===== config.mk =====
export PLATFORM = ihp-sg13g2
export DESIGN_NAME = bin_to_bcd_scan
export DESIGN_NICKNAME = d
export VERILOG_FILES = /design/src/rtl/bin_to_bcd_scan_pkg.sv /design/src/rtl/bcd_dabble_adjust.sv /design/src/rtl/bin_to_bcd_scan.sv
export SDC_FILE = /design/constraint.sdc
export NUM_CORES = 1
export LEC_CHECK = 0
export BUFFER_PORTS_ARGS = -buffer_cell sg13g2_buf_4
export CAP_MARGIN = 40
export CORE_MARGIN = 24
export CORE_UTILIZATION = 32
export DETAILED_ROUTE_END_ITERATION = 8
export PLACE_DENSITY_LB_ADDON = 0.3
export SLEW_MARGIN = 10
export SYNTH_ARGS = -nofsm -noshare
export SYNTH_HDL_FRONTEND = slang
export SYNTH_SLANG_ARGS = --single-unit

===== constraint.sdc =====
create_clock -name clk -period 2.7 [get_ports clk]
set_input_delay 0.135 -clock clk [delete_from_list [all_inputs] [get_ports clk]]
set_output_delay 0.135 -clock clk [all_outputs]
set_load 0.005 [all_outputs]

===== src/rtl/bin_to_bcd_scan_pkg.sv =====
// Shared types and constants for the binary-to-BCD converter and digit scanner.
// Also provides the digit-count helper used to validate WIDTH/DIGITS pairings.
package bin_to_bcd_scan_pkg;

   typedef enum logic [1:0] {
      IDLE  = 2'd0,
      SHIFT = 2'd1,
      DONE  = 2'd2
   } state_t;

   localparam logic [3:0] BCD_BLANK = 4'hF;

   // Smallest digit count d with 10^d > 2^width (valid for width < 64).
   function automatic int req_digits(input int width);
      longint unsigned p2;
      longint unsigned p10;
      int d;
      p2  = 64'd1 << width;
      p10 = 64'd10;
      d   = 1;
      while (p10 <= p2) begin
         p10 = p10 * 64'd10;
         d   = d + 1;
      end
      return d;
   endfunction

endpackage


===== src/rtl/bcd_dabble_adjust.sv =====
// Double-dabble correction: adds 3 to every BCD nibble that is 5 or more,
// so the following left shift carries correctly into the next decade.
module bcd_dabble_adjust
   import bin_to_bcd_scan_pkg::*;
#(
   parameter int DIGITS = 5
) (
   input  logic [4*DIGITS-1:0] bcd_in,
   output logic [4*DIGITS-1:0] bcd_out
);

   for (genvar i = 0; i < DIGITS; i++) begin : g_nib
      assign bcd_out[4*i +: 4] = (bcd_in[4*i +: 4] >= 4'd5) ? (bcd_in[4*i +: 4] + 4'd3)
                                                           : bcd_in[4*i +: 4];
   end

endmodule


===== src/rtl/bin_to_bcd_scan.sv =====
// Sequential binary-to-BCD converter feeding a multiplexed 7-segment decoder:
// one bit per cycle double-dabble, held display register, free-running digit scan.
module bin_to_bcd_scan
   import bin_to_bcd_scan_pkg::*;
#(
   parameter int WIDTH    = 16,
   parameter int DIGITS   = 5,
   parameter int SCAN_DIV = 50000
) (
   input  logic              clk,
   input  logic              rst,
   input  logic              in_valid,
   output logic              in_ready,
   input  logic [WIDTH-1:0]  in_value,
   input  logic              blank_lz,
   output logic              conv_done,
   output logic [3:0]        bcd,
   output logic [DIGITS-1:0] digit_sel
);

   localparam int BW = 4 * DIGITS;
   localparam int SW = WIDTH + BW;
   localparam int CW = (WIDTH > 1) ? $clog2(WIDTH) : 1;
   localparam int IW = (DIGITS > 1) ? $clog2(DIGITS) : 1;
   localparam int PW = (SCAN_DIV > 1) ? $clog2(SCAN_DIV) : 1;

   if (DIGITS < req_digits(WIDTH)) begin : g_bad_digits
      $error("bin_to_bcd_scan: DIGITS too small for WIDTH");
   end
   if (SCAN_DIV < 1) begin : g_bad_div
      $error("bin_to_bcd_scan: SCAN_DIV must be >= 1");
   end

   state_t          state;
   state_t          state_n;
   logic [SW-1:0]   scratch;
   logic [CW-1:0]   cnt;
   logic [BW-1:0]   display;
   logic [BW-1:0]   adjusted;
   logic [IW-1:0]   idx;
   logic [PW-1:0]   pre;
   logic            xfer;
   logic [3:0]      digits [DIGITS];
   logic [DIGITS-1:0] blank;
   logic            zero_above;

   assign xfer = in_valid && in_ready;

   bcd_dabble_adjust #(
      .DIGITS (DIGITS)
   ) u_adjust (
      .bcd_in  (scratch[SW-1:WIDTH]),
      .bcd_out (adjusted)
   );

   always_ff @(posedge clk) begin
      if (rst) state <= IDLE;
      else     state <= state_n;
   end

   always_comb begin
      state_n  = state;
      in_ready = 1'b0;
      unique case (state)
         IDLE: begin
            in_ready = 1'b1;
            if (in_valid) state_n = SHIFT;
         end
         SHIFT: begin
            if (cnt == CW'(WIDTH - 1)) state_n = DONE;
         end
         DONE: begin
            state_n = IDLE;
         end
         default: state_n = IDLE;
      endcase
   end

   // Conversion datapath: capture, adjust-and-shift, publish to display.
   always_ff @(posedge clk) begin
      if (rst) begin
         conv_done <= 1'b0;
         display   <= '0;
      end else begin
         conv_done <= (state == DONE);
         if (state == DONE) display <= scratch[SW-1:WIDTH];
      end
      if (xfer) begin
         scratch <= {{BW{1'b0}}, in_value};
         cnt     <= '0;
      end else if (state == SHIFT) begin
         scratch <= {adjusted, scratch[WIDTH-1:0]} << 1;
         cnt     <= cnt + CW'(1);
      end
   end

   // Scanner: independent of the FSM so the display keeps refreshing mid-conversion.
   always_ff @(posedge clk) begin
      if (rst) begin
         pre <= '0;
         idx <= '0;
      end else if (pre == PW'(SCAN_DIV - 1)) begin
         pre <= '0;
         idx <= (idx == IW'(DIGITS - 1)) ? '0 : idx + IW'(1);
      end else begin
         pre <= pre + PW'(1);
      end
   end

   always_comb begin
      blank      = '0;
      zero_above = 1'b1;
      for (int i = 0; i < DIGITS; i++) digits[i] = display[4*i +: 4];
      for (int i = DIGITS - 1; i >= 1; i--) begin
         zero_above = zero_above && (digits[i] == 4'd0);
         blank[i]   = blank_lz && zero_above;
      end
   end

   assign digit_sel = DIGITS'(1) << idx;
   assign bcd       = blank[idx] ? BCD_BLANK : digits[idx];

endmodule


Word-level counts from Yosys, hierarchy flattened

Cells that the tools add are included.

Word-level logic and storage cells: 66
Output and inout bits: 11
Register bits: 82
Input port bits: 20

Shifts and indexed selects: 1
Magnitude comparators: 7
Muxes and demuxes: 18
Add/subtract/negate cells: 8
Equal/unequal tests: 7
Reduce and logical (&&, ||, !) cells: 16
Bitwise gates (word level): 1

Operators by type and width:

| kind                    | number |
|---|---|
| $mux W16                | 2 |
| $mux W4                 | 7 |
| $ge A4 B3 Y1 const B    | 5 |
| $add A16 B1 Y16 const B | 1 |
| $add A4 B2 Y4 const B   | 4 |
| $eq A16 B16 Y1 const B  | 1 |
| $logic_not A4 Y1        | 4 |
| $bmux W4 S3             | 1 |
| $logic_and A1 B1 Y1     | 8 |
| $mux W3                 | 2 |
| $shl A1 B3 Y5 const A   | 1 |
| $add A4 B1 Y4 const B   | 1 |
| $eq A4 B4 Y1 const B    | 1 |
| $ge A4 B4 Y1 const B    | 1 |
| $lt A3 B4 Y1 const B    | 1 |
| $mux W2                 | 2 |
| $ne A2 B2 Y1 const B    | 2 |
| $not A3 Y4              | 1 |
| $pmux W2 S2             | 1 |
| $add A3 B1 Y3 const B   | 1 |
| $add A3 B2 Y3 const B   | 1 |
| $bmux W1 S3             | 1 |
| $eq A3 B3 Y1 const B    | 1 |
| $eq A2 B1 Y1 const B    | 1 |
| 6 further kinds         | 7 |

Longest topological paths before layout

Gate-level depths: netlist of the first run.

Word-level depth: 8
Gate-level depth with buffers: 6
Mapped depth without buffers: 4

Cells and area by module

Synthesis of the first run repeated with hierarchy kept, for this count alone.

Cells, all modules: 471
Area total of the unflattened synthesis: 7563.5 um^2

By module, submodules not included:

| module            | cells each | area an instance (um^2) | times used | sequential area each (um^2) |
|---|---|---|---|---|
| bin_to_bcd_scan   | 409        | 6966.6                  | 1          | 4017.1 |
| bcd_dabble_adjust | 62         | 596.9                   | 1          | 0.0 |

Worst setup path after synthesis of the first run

OpenSTA, ideal clock, no wires.

Path type: register to register
Start point: reg pre[0]
End point: reg pre[11]
Path slack: 1.436 ns
Library setup time: 0.120 ns
Data required time: 2.580 ns
Data arrival time: 1.144 ns
Clock period less this slack: 1.264 ns
Path buffers: 1
Stages on the path, launching flop included: 6
Path through: dfrbpq_1 and4_2 nand4_1 o21ai_1 buf_8 nor2_1

Longest elaborated chain between the ends: 2
Elaborated cells between the ends (all ways): 3
Classes of those cells: add/sub: 1; eq/ne: 1; reduce/logical: 1

RTL lines:

| item                                                                    | line                   | RTL |
|---|---|---|
| start, declared                                                         | bin_to_bcd_scan.sv:41  | `logic [PW-1:0] pre;` |
| start signal, assigned                                                  | bin_to_bcd_scan.sv:106 | `pre <= pre + PW'(1);` |
| parallel branches: the longest is 2 deep, another holds $add A16 B1 Y16 | --                     |  |

Several ways; the timed one is not identified.
A chain may end at the register's enable or synchronous reset.

Final worst setup path of the first run

Start point: reg pre[0]
End point: reg pre[2]

Same word-level chain as after synthesis.

==> out/results.ini, run 1 <==
[logic_synthesis]
synth_area_per_cell_um2=16.6
synth_compound_area_share_pct=12.8
ys.warnings.count=1
synthDistinctLibCells=26
synth_cells=442
synth_seq_area_share_pct=54.9
synth_simple_gate_area_share_pct=22.5
syn_area_um2=7320
synth_xor_area_share_pct=4.17
synth_comb_area_leader=simple AND/OR/NAND/NOR gates
muxShareOfSynthArea_pct=2.33
synth_seq_cells=82

[outcome]
violations=fanout limit
status=complete, but fails checks

[power_and_ir_drop]
seq_power_share_pct=55.2
design_power_total_mw=3.19
total_switching_power_uw=511
p_comb_share_pct=4.0
ir_drop_mv=5.01
clkPwrFrac_pct=40.8
power_density_nw_per_um2=348
swShare_pct=16.0
intPower_mw=2.68
leakagePower_nw=863

[drt]
postRouteAntennaNets=0
drc_errors=0
wl_per_cell_um=21.1
drtIter0Drc=140
wl_um=12400
via_per_inst=5.61
num_vias=3289
dr.pass1.iters=4

[cells_and_area]
n_fill_cell=1388
drive_gt1_share_pct=8.19
nets=594
final_cell_mix=97 x nand2_1, 82 x dfrbpq_1, 82 x tiehi, 42 x nor2_1, 38 x a21oi_1
utilization_pct=41.2
final_common_cell=nand2_1
diodes=0
synthToLayoutAreaGrowth_pct=25.4

[global_route]
antenna_found_initial=0
grt_pass1_vias=3430
grt_pass1_wl_um=21000
grt_max_degree=17
grt-ovfl-total=0
grt_usage_pct=4.58

[placed_design]
place_hpwl_um=9360
globalplace.congestion=0.514
port_buffers=30
dp_slack_ns=1.10

[timing]
drv_fanout=1
rsz0062_at_grt=no
period_share_pct=60.4
maxSlewHeadroom_pct=84.7
hold_viol_final=0
fin_tns_setup_ns=0
max_freq_ghz=0.613
max_slew.worst_pin.slew_ns=0.383
setup_violations=0
hold_ws_ns=0.0463
setup_ws_ns=1.07
slew_viol_final=0
fin_skew_ns=0.00379
post-route-min-period_ns=1.63

[worst_setup_path]
crit_path_end_kind=flop
rr_worst_depth=5
crit_fanout=8
arrival_ns=1.80
reg2reg_to=pre[2]$_SDFF_PP0_
rrSetupSlack_ns=1.07
cp-start-kind=flop
required_ns=2.87
path_class=reg2reg
r2r_start=pre[0]$_SDFF_PP0_

[min_path]
hold_path_depth=3
hold_end=scratch[3]$_DFFE_PP_
hp-class=in2reg
min-delay-start=in_value[3]

[clock_tree]
cts_tree=done
clock_path_buffers=2
cts_buffers=17
cts_root_buf=buf_8
clk_latency_ns=0.29
path_clk_slew_ns=0.03
clock-sinks=82
cts-htree-levels=4

[floorplanning]
dieWidth_um=199
taps=0
rows=39
fp.coreArea_um2=22300
dieArea_um2=39700
die_h_um=199
ios=31
initial_core_util_pct=32.8

[run]
drv_cap=0

==> registers in the layout, indices dropped and copies added, names as in the netlist <==
| register | count |
|---|---|
| pre | 16 |
| cnt | 4 |
| scratch | 36 |
| idx | 3 |
| state | 2 |
| display | 20 |
| conv_done | 1 |
==> cells in the mapped netlist <==
cell type,count,area share [%]
and4_2,1,0.22
tiehi,1,0.099
nor2_1,42,4.2
buf_1,22,2.2
dfrbpq_1,82,55
o21ai_1,35,4.3
nand2_1,97,9.6
and2_1,2,0.25
xnor2_1,9,1.8
a21oi_1,38,4.7
mux2_1,1,0.25
nor4_1,6,0.89
a21o_1,3,0.52
nor3_1,11,1.4
or2_1,7,0.87
or3_1,1,0.17
nand3_1,17,2.1
inv_1,9,0.67
a22oi_1,22,3.3
nand2b_1,3,0.37
mux4_1,4,2.1
xor2_1,12,2.4
nor2b_1,4,0.50
buf_8,1,0.32
or4_1,4,0.79
nand4_1,8,1.2
==> metal layers <==
layer / global-route usage, % / vias to the layer above / routed length [µm]
Metal1: - / 1796 / -
Metal2: 11.5 / 1445 / 6470
Metal3: 7.30 / 48 / 5650
Metal4: 0 / 0 / 252
Metal5: 0 / - / 0
==> how the worst max path moves through the flow <==
stage,startpoint,endpoint,slack (ns),cells after the start
after detailed placement,pre[0]$_SDFF_PP0_,pre[2]$_SDFF_PP0_,1.10,5
after floorplan,pre[0]$_SDFF_PP0_,pre[11]$_SDFF_PP0_,1.44,5
after global placement,pre[0]$_SDFF_PP0_,pre[10]$_SDFF_PP0_,1.16,5
final,pre[0]$_SDFF_PP0_,pre[2]$_SDFF_PP0_,1.07,5
after CTS,idx[0]$_SDFFE_PP0P_,bcd[2],1.06,6
after global routing,idx[0]$_SDFFE_PP0P_,bcd[1],0.89,6
==> area by class of cell <==
type / instances / area, µm² / area share [%]
multi-input cells: 327 / 3060 / 33.4
clock buffers: 17 / 749 / 8.17
flip-flops and latches: 82 / 4020 / 43.8
clock inverters: 14 / 76.2 / 0.831
tie cells: 82 / 595 / 6.49
repair buffers: 55 / 626 / 6.82
inverters: 9 / 49.0 / 0.534
==> logic make-up after synthesis <==
kind of cell    Yosys count
xor+xnor                 21
flops                    82
compound gates           98
mux                       5
other cells               1
buf+inv                  32
simple gates            203
==> critical path: stages, from the launching register on <==
cell	delay, ns
dfrbpq_1	0.24
and4_2	0.25
nand4_1	0.29
o21ai_1	0.41
buf_1	0.25
nor2_1	0.07
==> per-stage QoR <==
step                      cells  area (µm²)
final                       586        9180
after floorplan             523        7910
after global routing        586        9180
after global placement      554        8330
after CTS                   586        9180
after detailed placement    554        8330
==> power by group through the flow <==
stage / sequential [mW] / clock [mW] / combinational [mW]
final: 1.76 / 1.30 / 0.128
after global routing: 1.77 / 1.39 / 0.148
after CTS: 1.76 / 1.33 / 0.127
after detailed placement: 1.78 / 0 / 0.126
after global placement: 1.77 / 0 / 0.122
after floorplan: 1.77 / 0 / 0.0872
==> repair_timing <==
action	4_1_cts	5_1_grt
resized for setup	0	0
endpoints found under the hold margin	1	0
hold buffers	1	0
setup buffers	0	0
(Power assumes the default switching activity.)
==> inputs of run 2 (changes only) <==
Settings changed: ABC_AREA set to 1.
Clock period 2.7 ns to 1.66 ns, I/O delays scaled along.
==> out/results.ini, run 2 <==
[clock_tree]
clock_path_buffers=2  ; unchanged
clock-sinks=82  ; unchanged
cts_buffers=17  ; unchanged
path_clk_slew_ns=0.03  ; about the same
clk_latency_ns=0.30  ; about the same
cts-htree-levels=4  ; unchanged
cts_tree=done
cts_root_buf=buf_8

[logic_synthesis]
synthDistinctLibCells=25  ; -3.8%
ys.warnings.count=1  ; unchanged
synth_top_area_share_pct=57.0  ; +2.2 points
synth_area_per_cell_um2=16.0  ; -3.5%
synthFlopType=dfrbpq_1
synth_common_cells=82 x dfrbpq_1, 63 x inv_1, 60 x o21ai_1, 52 x nor2_1, 41 x a21oi_1
synth_seq_cells=82  ; unchanged
synth_seq_area_share_pct=57.0  ; +2.2 points
syn_area_um2=7040  ; -3.8%
synthTopCellsByArea=dfrbpq_1 57%, o21ai_1 7.7%, nor2_1 5.4%
yosysMostFrequentCell=dfrbpq_1
synth.largest_area_cell=dfrbpq_1
synth_cells=441  ; -0.23%

[global_route]
grt_usage_pct=4.43  ; -0.15 points
metal4_usage_pct=0  ; unchanged
busiest_layer=Metal2
grt-ovfl-total=0  ; unchanged
grtUsagemetal2_pct=11.2  ; -0.29 points
antenna_found_initial=0  ; unchanged
grt_use_metal3_pct=7.00  ; -0.29 points
grt_pass1_vias=3371  ; -1.7%
grt_pass1_wl_um=19800  ; -5.6%
grt_max_degree=17  ; unchanged

[timing]
drv_fanout=1  ; unchanged
period_share_pct=92.8  ; +32 points
setup_ws_ns=0.119  ; -0.950 ns
max_slew.worst_pin.slew_ns=0.205  ; -0.178 ns
maxSlewHeadroom_pct=91.8  ; +7.1 points
setup_violations=0  ; unchanged
hold_viol_final=0  ; unchanged
post-route-min-period_ns=1.54  ; -0.0897 ns
slew_viol_final=0  ; unchanged
fin_skew_ns=0.00578  ; +0.00200 ns
fin_tns_setup_ns=0  ; unchanged
max_freq_ghz=0.649  ; +5.8%

[drt]
drtIter0Drc=146  ; +4.3%
wl_um=12100  ; -2.1%
wl_per_cell_um=19.9  ; -5.8%
dr.pass1.iters=4  ; unchanged
via_per_inst=5.39  ; -4.0%
num_vias=3282  ; -0.21%
postRouteAntennaNets=0  ; unchanged
drc_errors=0  ; unchanged

[floorplanning]
die_h_um=196  ; -1.4%
fp.coreArea_um2=21300  ; -4.4%
dieArea_um2=38600  ; -2.9%
taps=0  ; unchanged
ios=31  ; unchanged
rows=38  ; -2.6%
initial_core_util_pct=33.1  ; +0.22 points
dieWidth_um=196  ; -1.4%

[power_and_ir_drop]
seq_power_share_pct=53.9  ; -1.3 points
intPower_mw=4.58  ; +71%
p_comb_share_pct=8.2  ; +4.2 points
clkPwrFrac_pct=37.9  ; -2.9 points
swShare_pct=17.9  ; +1.9 points
power_density_nw_per_um2=605  ; +74%
leakagePower_nw=807  ; -6.5%
total_switching_power_mw=1.00  ; +96%
ir_drop_mv=15.5  ; +210%

[placed_design]
port_buffers=30  ; unchanged
dp_slack_ns=0.146  ; -0.950 ns
place_hpwl_um=9140  ; -2.4%
globalplace.congestion=0.477  ; -7.2%

[worst_setup_path]
arrival_ns=1.72  ; -0.08 ns
cp-start-kind=flop
required_ns=1.84  ; -1.03 ns
crit_fanout=5  ; -3
crit_path_end_kind=flop
path_class=reg2reg

[cells_and_area]
largest-register=scratch
largestRegisters=scratch: 36 flops, display: 20 flops, pre: 16 flops
drive_gt1_share_pct=9.52  ; +1.3 points
final_cell_mix=82 x tiehi, 81 x dfrbpq_1, 77 x inv_1, 60 x o21ai_1, 50 x nor2_1
diodes=0  ; unchanged
multi_input_area_um2=2540  ; -17%
largest_reg_flops=36  ; unchanged
final_common_cell=tiehi
nets=617  ; +3.9%
synthToLayoutAreaGrowth_pct=31.0
n_fill_cell=1301  ; -6.3%
seqCellArea_um2=4020  ; about the same
utilization_pct=43.3  ; +2.1 points

[outcome]
status=complete, but fails checks
violations=fanout limit

[min_path]
hp-class=in2reg

[run]
drv_cap=0  ; unchanged

run 2: power groups by stage:
stage               sequential [mW]  combinational [mW]  clock [mW]
global route                   3.03               0.529        2.25
CTS                            3.01               0.458        2.16
finish                         3.01               0.459        2.11
global placement               3.03               0.418           0
floorplan                      3.01               0.321           0
detailed placement             3.03               0.432           0
run 2: worst max-delay path, cell delays in order, from the launching register on:
cell	delay (ns)
dfrbpq_1	0.24
inv_8	0.04
nor3_2	0.16
nand4_1	0.22
nor3_2	0.16
nand4_1	0.21
nor3_2	0.18
nand2_2	0.09
nand2b_2	0.04
nor2b_2	0.09
run 2: final cells by class:
class                   count  area share, %
clock buffers              17           8.12
clock inverters            14          0.826
inverters                  64           3.91
multi-input cells         277           27.6
flip-flops and latches     82           43.6
tie cells                  82           6.45
repair buffers             73           9.58
run 2: per-layer routing:
layer	vias up	wire (µm)
Metal5	-	8
Metal4	2	227
Metal3	59	5090
Metal2	1423	6790
Metal1	1798	-
run 2: what timing repair did:
| action | CTS | global route |
|---|---|---|
| gates resized for setup | 1 | 2 |
| endpoints found under the setup margin | 4 | 5 |
| hold buffers | 15 | 0 |
| setup buffers | 0 | 1 |
| endpoints found under the hold margin | 18 | 0 |
| pin swaps | 0 | 2 |
run 2: final timing paths:
kind,startpoint,end,slack [ns],cells past startpoint
max,pre[2]$_SDFF_PP0_,pre[15]$_SDFF_PP0_,0.12,9
min,in_value[14],scratch[14]$_DFFE_PP_,0.009,3
min reg2reg,state[0]$_SDFFE_PP0P_,conv_done$_SDFF_PP0_,0.28,1
max reg2reg,pre[2]$_SDFF_PP0_,pre[15]$_SDFF_PP0_,0.12,9
run 2: per-stage QoR:
stage               area [µm²]  power (mW)  hold WS [ns]  std cells
global route              9230        5.80        0.0171        609
global placement          8140        3.44         0.247        562
detailed placement        8140        3.46         0.245        562
finish                    9230        5.58       0.00925        609
floorplan                 7630        3.33         0.193        522
CTS                       9210        5.63       0.00231        608
run 2: cells by family (layout without fill, tap and decap cells):
| kind of cell | count (synthesis) | in the layout | synth area share [%] |
|---|---|---|---|
| simple gates | 137 | 137 | 16.6 |
| other cells | 1 | 82 | 0.103 |
| compound gates | 136 | 136 | 18.5 |
| xor+xnor | 4 | 4 | 0.824 |
| flops | 82 | 82 | 57.0 |
| buf+inv | 81 | 168 | 6.88 |
==> inputs of run 3 (changes only) <==
Settings changed: HOLD_SLACK_MARGIN set to 0.08.
==> out/results.ini, run 3 (synthesis results as in run 2) <==
[worst_setup_path]
critPathBufInv=1  ; unchanged
cp-start-kind=flop
crit_fanout=5  ; unchanged
path_class=reg2reg
crit_path_end_kind=flop
path_common_cell=nor3_2
crit_chain=inv_8 > nor3_2 > nand4_1 > nor3_2 > nand4_1 > nor3_2 > nand2_2 > nand2b_2 > nor2b_2
required_ns=1.84  ; about the same
cp_slowest_stage_delay_ns=0.24  ; about the same
arrival_ns=1.72  ; about the same
crit_slowest_cell=dfrbpq_1
crit_family=simple AND/OR/NAND/NOR gates

[power_and_ir_drop]
ir_drop_mv=15.5  ; about the same
swShare_pct=17.9  ; about the same
intPower_mw=4.58  ; about the same
total_switching_power_mw=1.00  ; about the same
p_comb_share_pct=8.3  ; about the same
seq_power_share_pct=53.9  ; about the same
design_power_total_mw=5.58  ; about the same
leakagePower_nw=805  ; -0.15%
power_density_nw_per_um2=603  ; -0.30%
clkPwrFrac_pct=37.8  ; about the same

[placed_design]
port_buffers=30  ; unchanged
dpl_cell_area_um2=8140  ; unchanged
globalplace.congestion=0.477  ; unchanged
place_hpwl_um=9140  ; unchanged
dp_slack_ns=0.146  ; unchanged

[drt]
dr.pass1.iters=4  ; unchanged
num_vias=3285  ; +0.091%
wl_um=12100  ; -0.39%
drtIter0Drc=138  ; -5.5%
wl_per_cell_um=19.7  ; -0.71%
drc_errors=0  ; unchanged
via_per_inst=5.38  ; -0.24%
postRouteAntennaNets=0  ; unchanged

[cells_and_area]
drive_gt1_share_pct=9.49  ; -0.031 points
synthToLayoutAreaGrowth_pct=31.5
final_common_cell=tiehi
n_fill_cell=1298  ; -0.23%
nets=619  ; +0.32%
final_cell_mix=82 x tiehi, 81 x dfrbpq_1, 77 x inv_1, 60 x o21ai_1, 50 x nor2_1
largest-register=scratch
final_cell_area_um2=9260  ; +0.35%
multi_input_area_um2=2540  ; unchanged
largest_reg_flops=36  ; unchanged
diodes=0  ; unchanged
seqCellArea_um2=4020  ; unchanged
largestRegisters=scratch: 36 flops, display: 20 flops, pre: 16 flops

[floorplanning]
dieWidth_um=196  ; unchanged
dieArea_um2=38600  ; unchanged
ios=31  ; unchanged
initial_core_util_pct=33.1  ; unchanged
die_h_um=196  ; unchanged
taps=0  ; unchanged
fp.coreArea_um2=21300  ; unchanged
rows=38  ; unchanged

[timing]
setup_ws_ns=0.118  ; -0.000636 ns
maxSlewHeadroom_pct=91.8  ; unchanged
post-route-min-period_ns=1.54  ; +0.000636 ns
fin_skew_ns=0.00578  ; -0.00000302 ns
fin_tns_setup_ns=0  ; unchanged
period_share_pct=92.9  ; about the same
setup_violations=0  ; unchanged
hold_viol_final=0  ; unchanged
max_freq_ghz=0.649  ; about the same
max_slew.worst_pin.slew_ns=0.205  ; unchanged
slew_viol_final=0  ; unchanged
hold_ws_ns=0.162  ; +0.153 ns
drv_fanout=1  ; unchanged

[outcome]
violations=fanout limit
status=complete, but fails checks

[clock_tree]
cts_tree=done
path_clk_slew_ns=0.03  ; about the same
cts_root_buf=buf_8
clock-sinks=82  ; unchanged
clk_latency_ns=0.30  ; about the same
cts_buffers=17  ; unchanged
clock_path_buffers=2  ; unchanged
cts-htree-levels=4  ; unchanged

[min_path]
hp-class=in2reg

[global_route]
antenna_found_initial=0  ; unchanged
grt-ovfl-total=0  ; unchanged
grt_pass1_vias=3386  ; +0.44%
grt_max_degree=17  ; unchanged
grt_pass1_wl_um=19800  ; unchanged
grt_usage_pct=4.42  ; -0.0075 points

[run]
drv_cap=0  ; unchanged

[run 3: changes by cell type in the layout (fill, tap and decap cells not counted)]
| cell | delta |
|---|---|
| dlygate4sd3_1 | +2 |
[run 3: what timing repair did]
item,CTS,global route
pin swaps,0,2
setup buffers,0,1
hold buffers,17,0
hold endpoints to repair,22,0
resized for setup,1,2
setup endpoints to repair,4,5
[run 3: layout make-up]
| cell class | instances | area share, % |
|---|---|---|
| inverters | 64 | 3.90 |
| multi-input cells | 277 | 27.5 |
| flip-flops and latches | 82 | 43.4 |
| clock buffers | 17 | 8.09 |
| clock inverters | 14 | 0.823 |
| tie cells | 82 | 6.43 |
| repair buffers | 75 | 9.90 |
[run 3: worst paths after layout]
kind | from | endpoint | slack (ns) | depth (start not counted)
setup / recovery | pre[2]$_SDFF_PP0_ | pre[15]$_SDFF_PP0_ | 0.12 | 9
hold / removal | in_valid | scratch[16]$_SDFFE_PP0P_ | 0.16 | 6
setup reg to reg | pre[2]$_SDFF_PP0_ | pre[15]$_SDFF_PP0_ | 0.12 | 9
hold reg to reg | state[0]$_SDFFE_PP0P_ | conv_done$_SDFF_PP0_ | 0.28 | 1
[run 3: through the flow]
step / utilization, % / instances
2_1_floorplan: - / 522
3_3_place_gp: 38.2 / 562
3_5_place_dp: 38.2 / 562
4_1_cts: 43.4 / 610
5_1_grt: 43.5 / 611
6_report: 43.5 / 611
[run 3: power by group through the flow]
stage | combinational (mW) | clock, mW | sequential, mW
6_report | 0.462 | 2.11 | 3.01
5_1_grt | 0.532 | 2.25 | 3.03
4_1_cts | 0.461 | 2.16 | 3.01
3_5_place_dp | 0.432 | 0 | 3.03
3_3_place_gp | 0.418 | 0 | 3.03
2_1_floorplan | 0.321 | 0 | 3.01
[run 3: per-layer routing]
layer,GRT usage [%],vias up,wire (µm)
Metal3,7.02,56,5090
Metal2,11.1,1426,6740
Metal4,0,0,234
Metal5,0,-,0
Metal1,-,1803,-
[run 3: tightest hold or removal path: cells and delay by family]
kind | cells | cell delay (ns)
AOI/OAI and AO/OA | 1 | 0.04
buffers and inverters | 2 | 0.11
and+or+nand+nor | 3 | 0.17
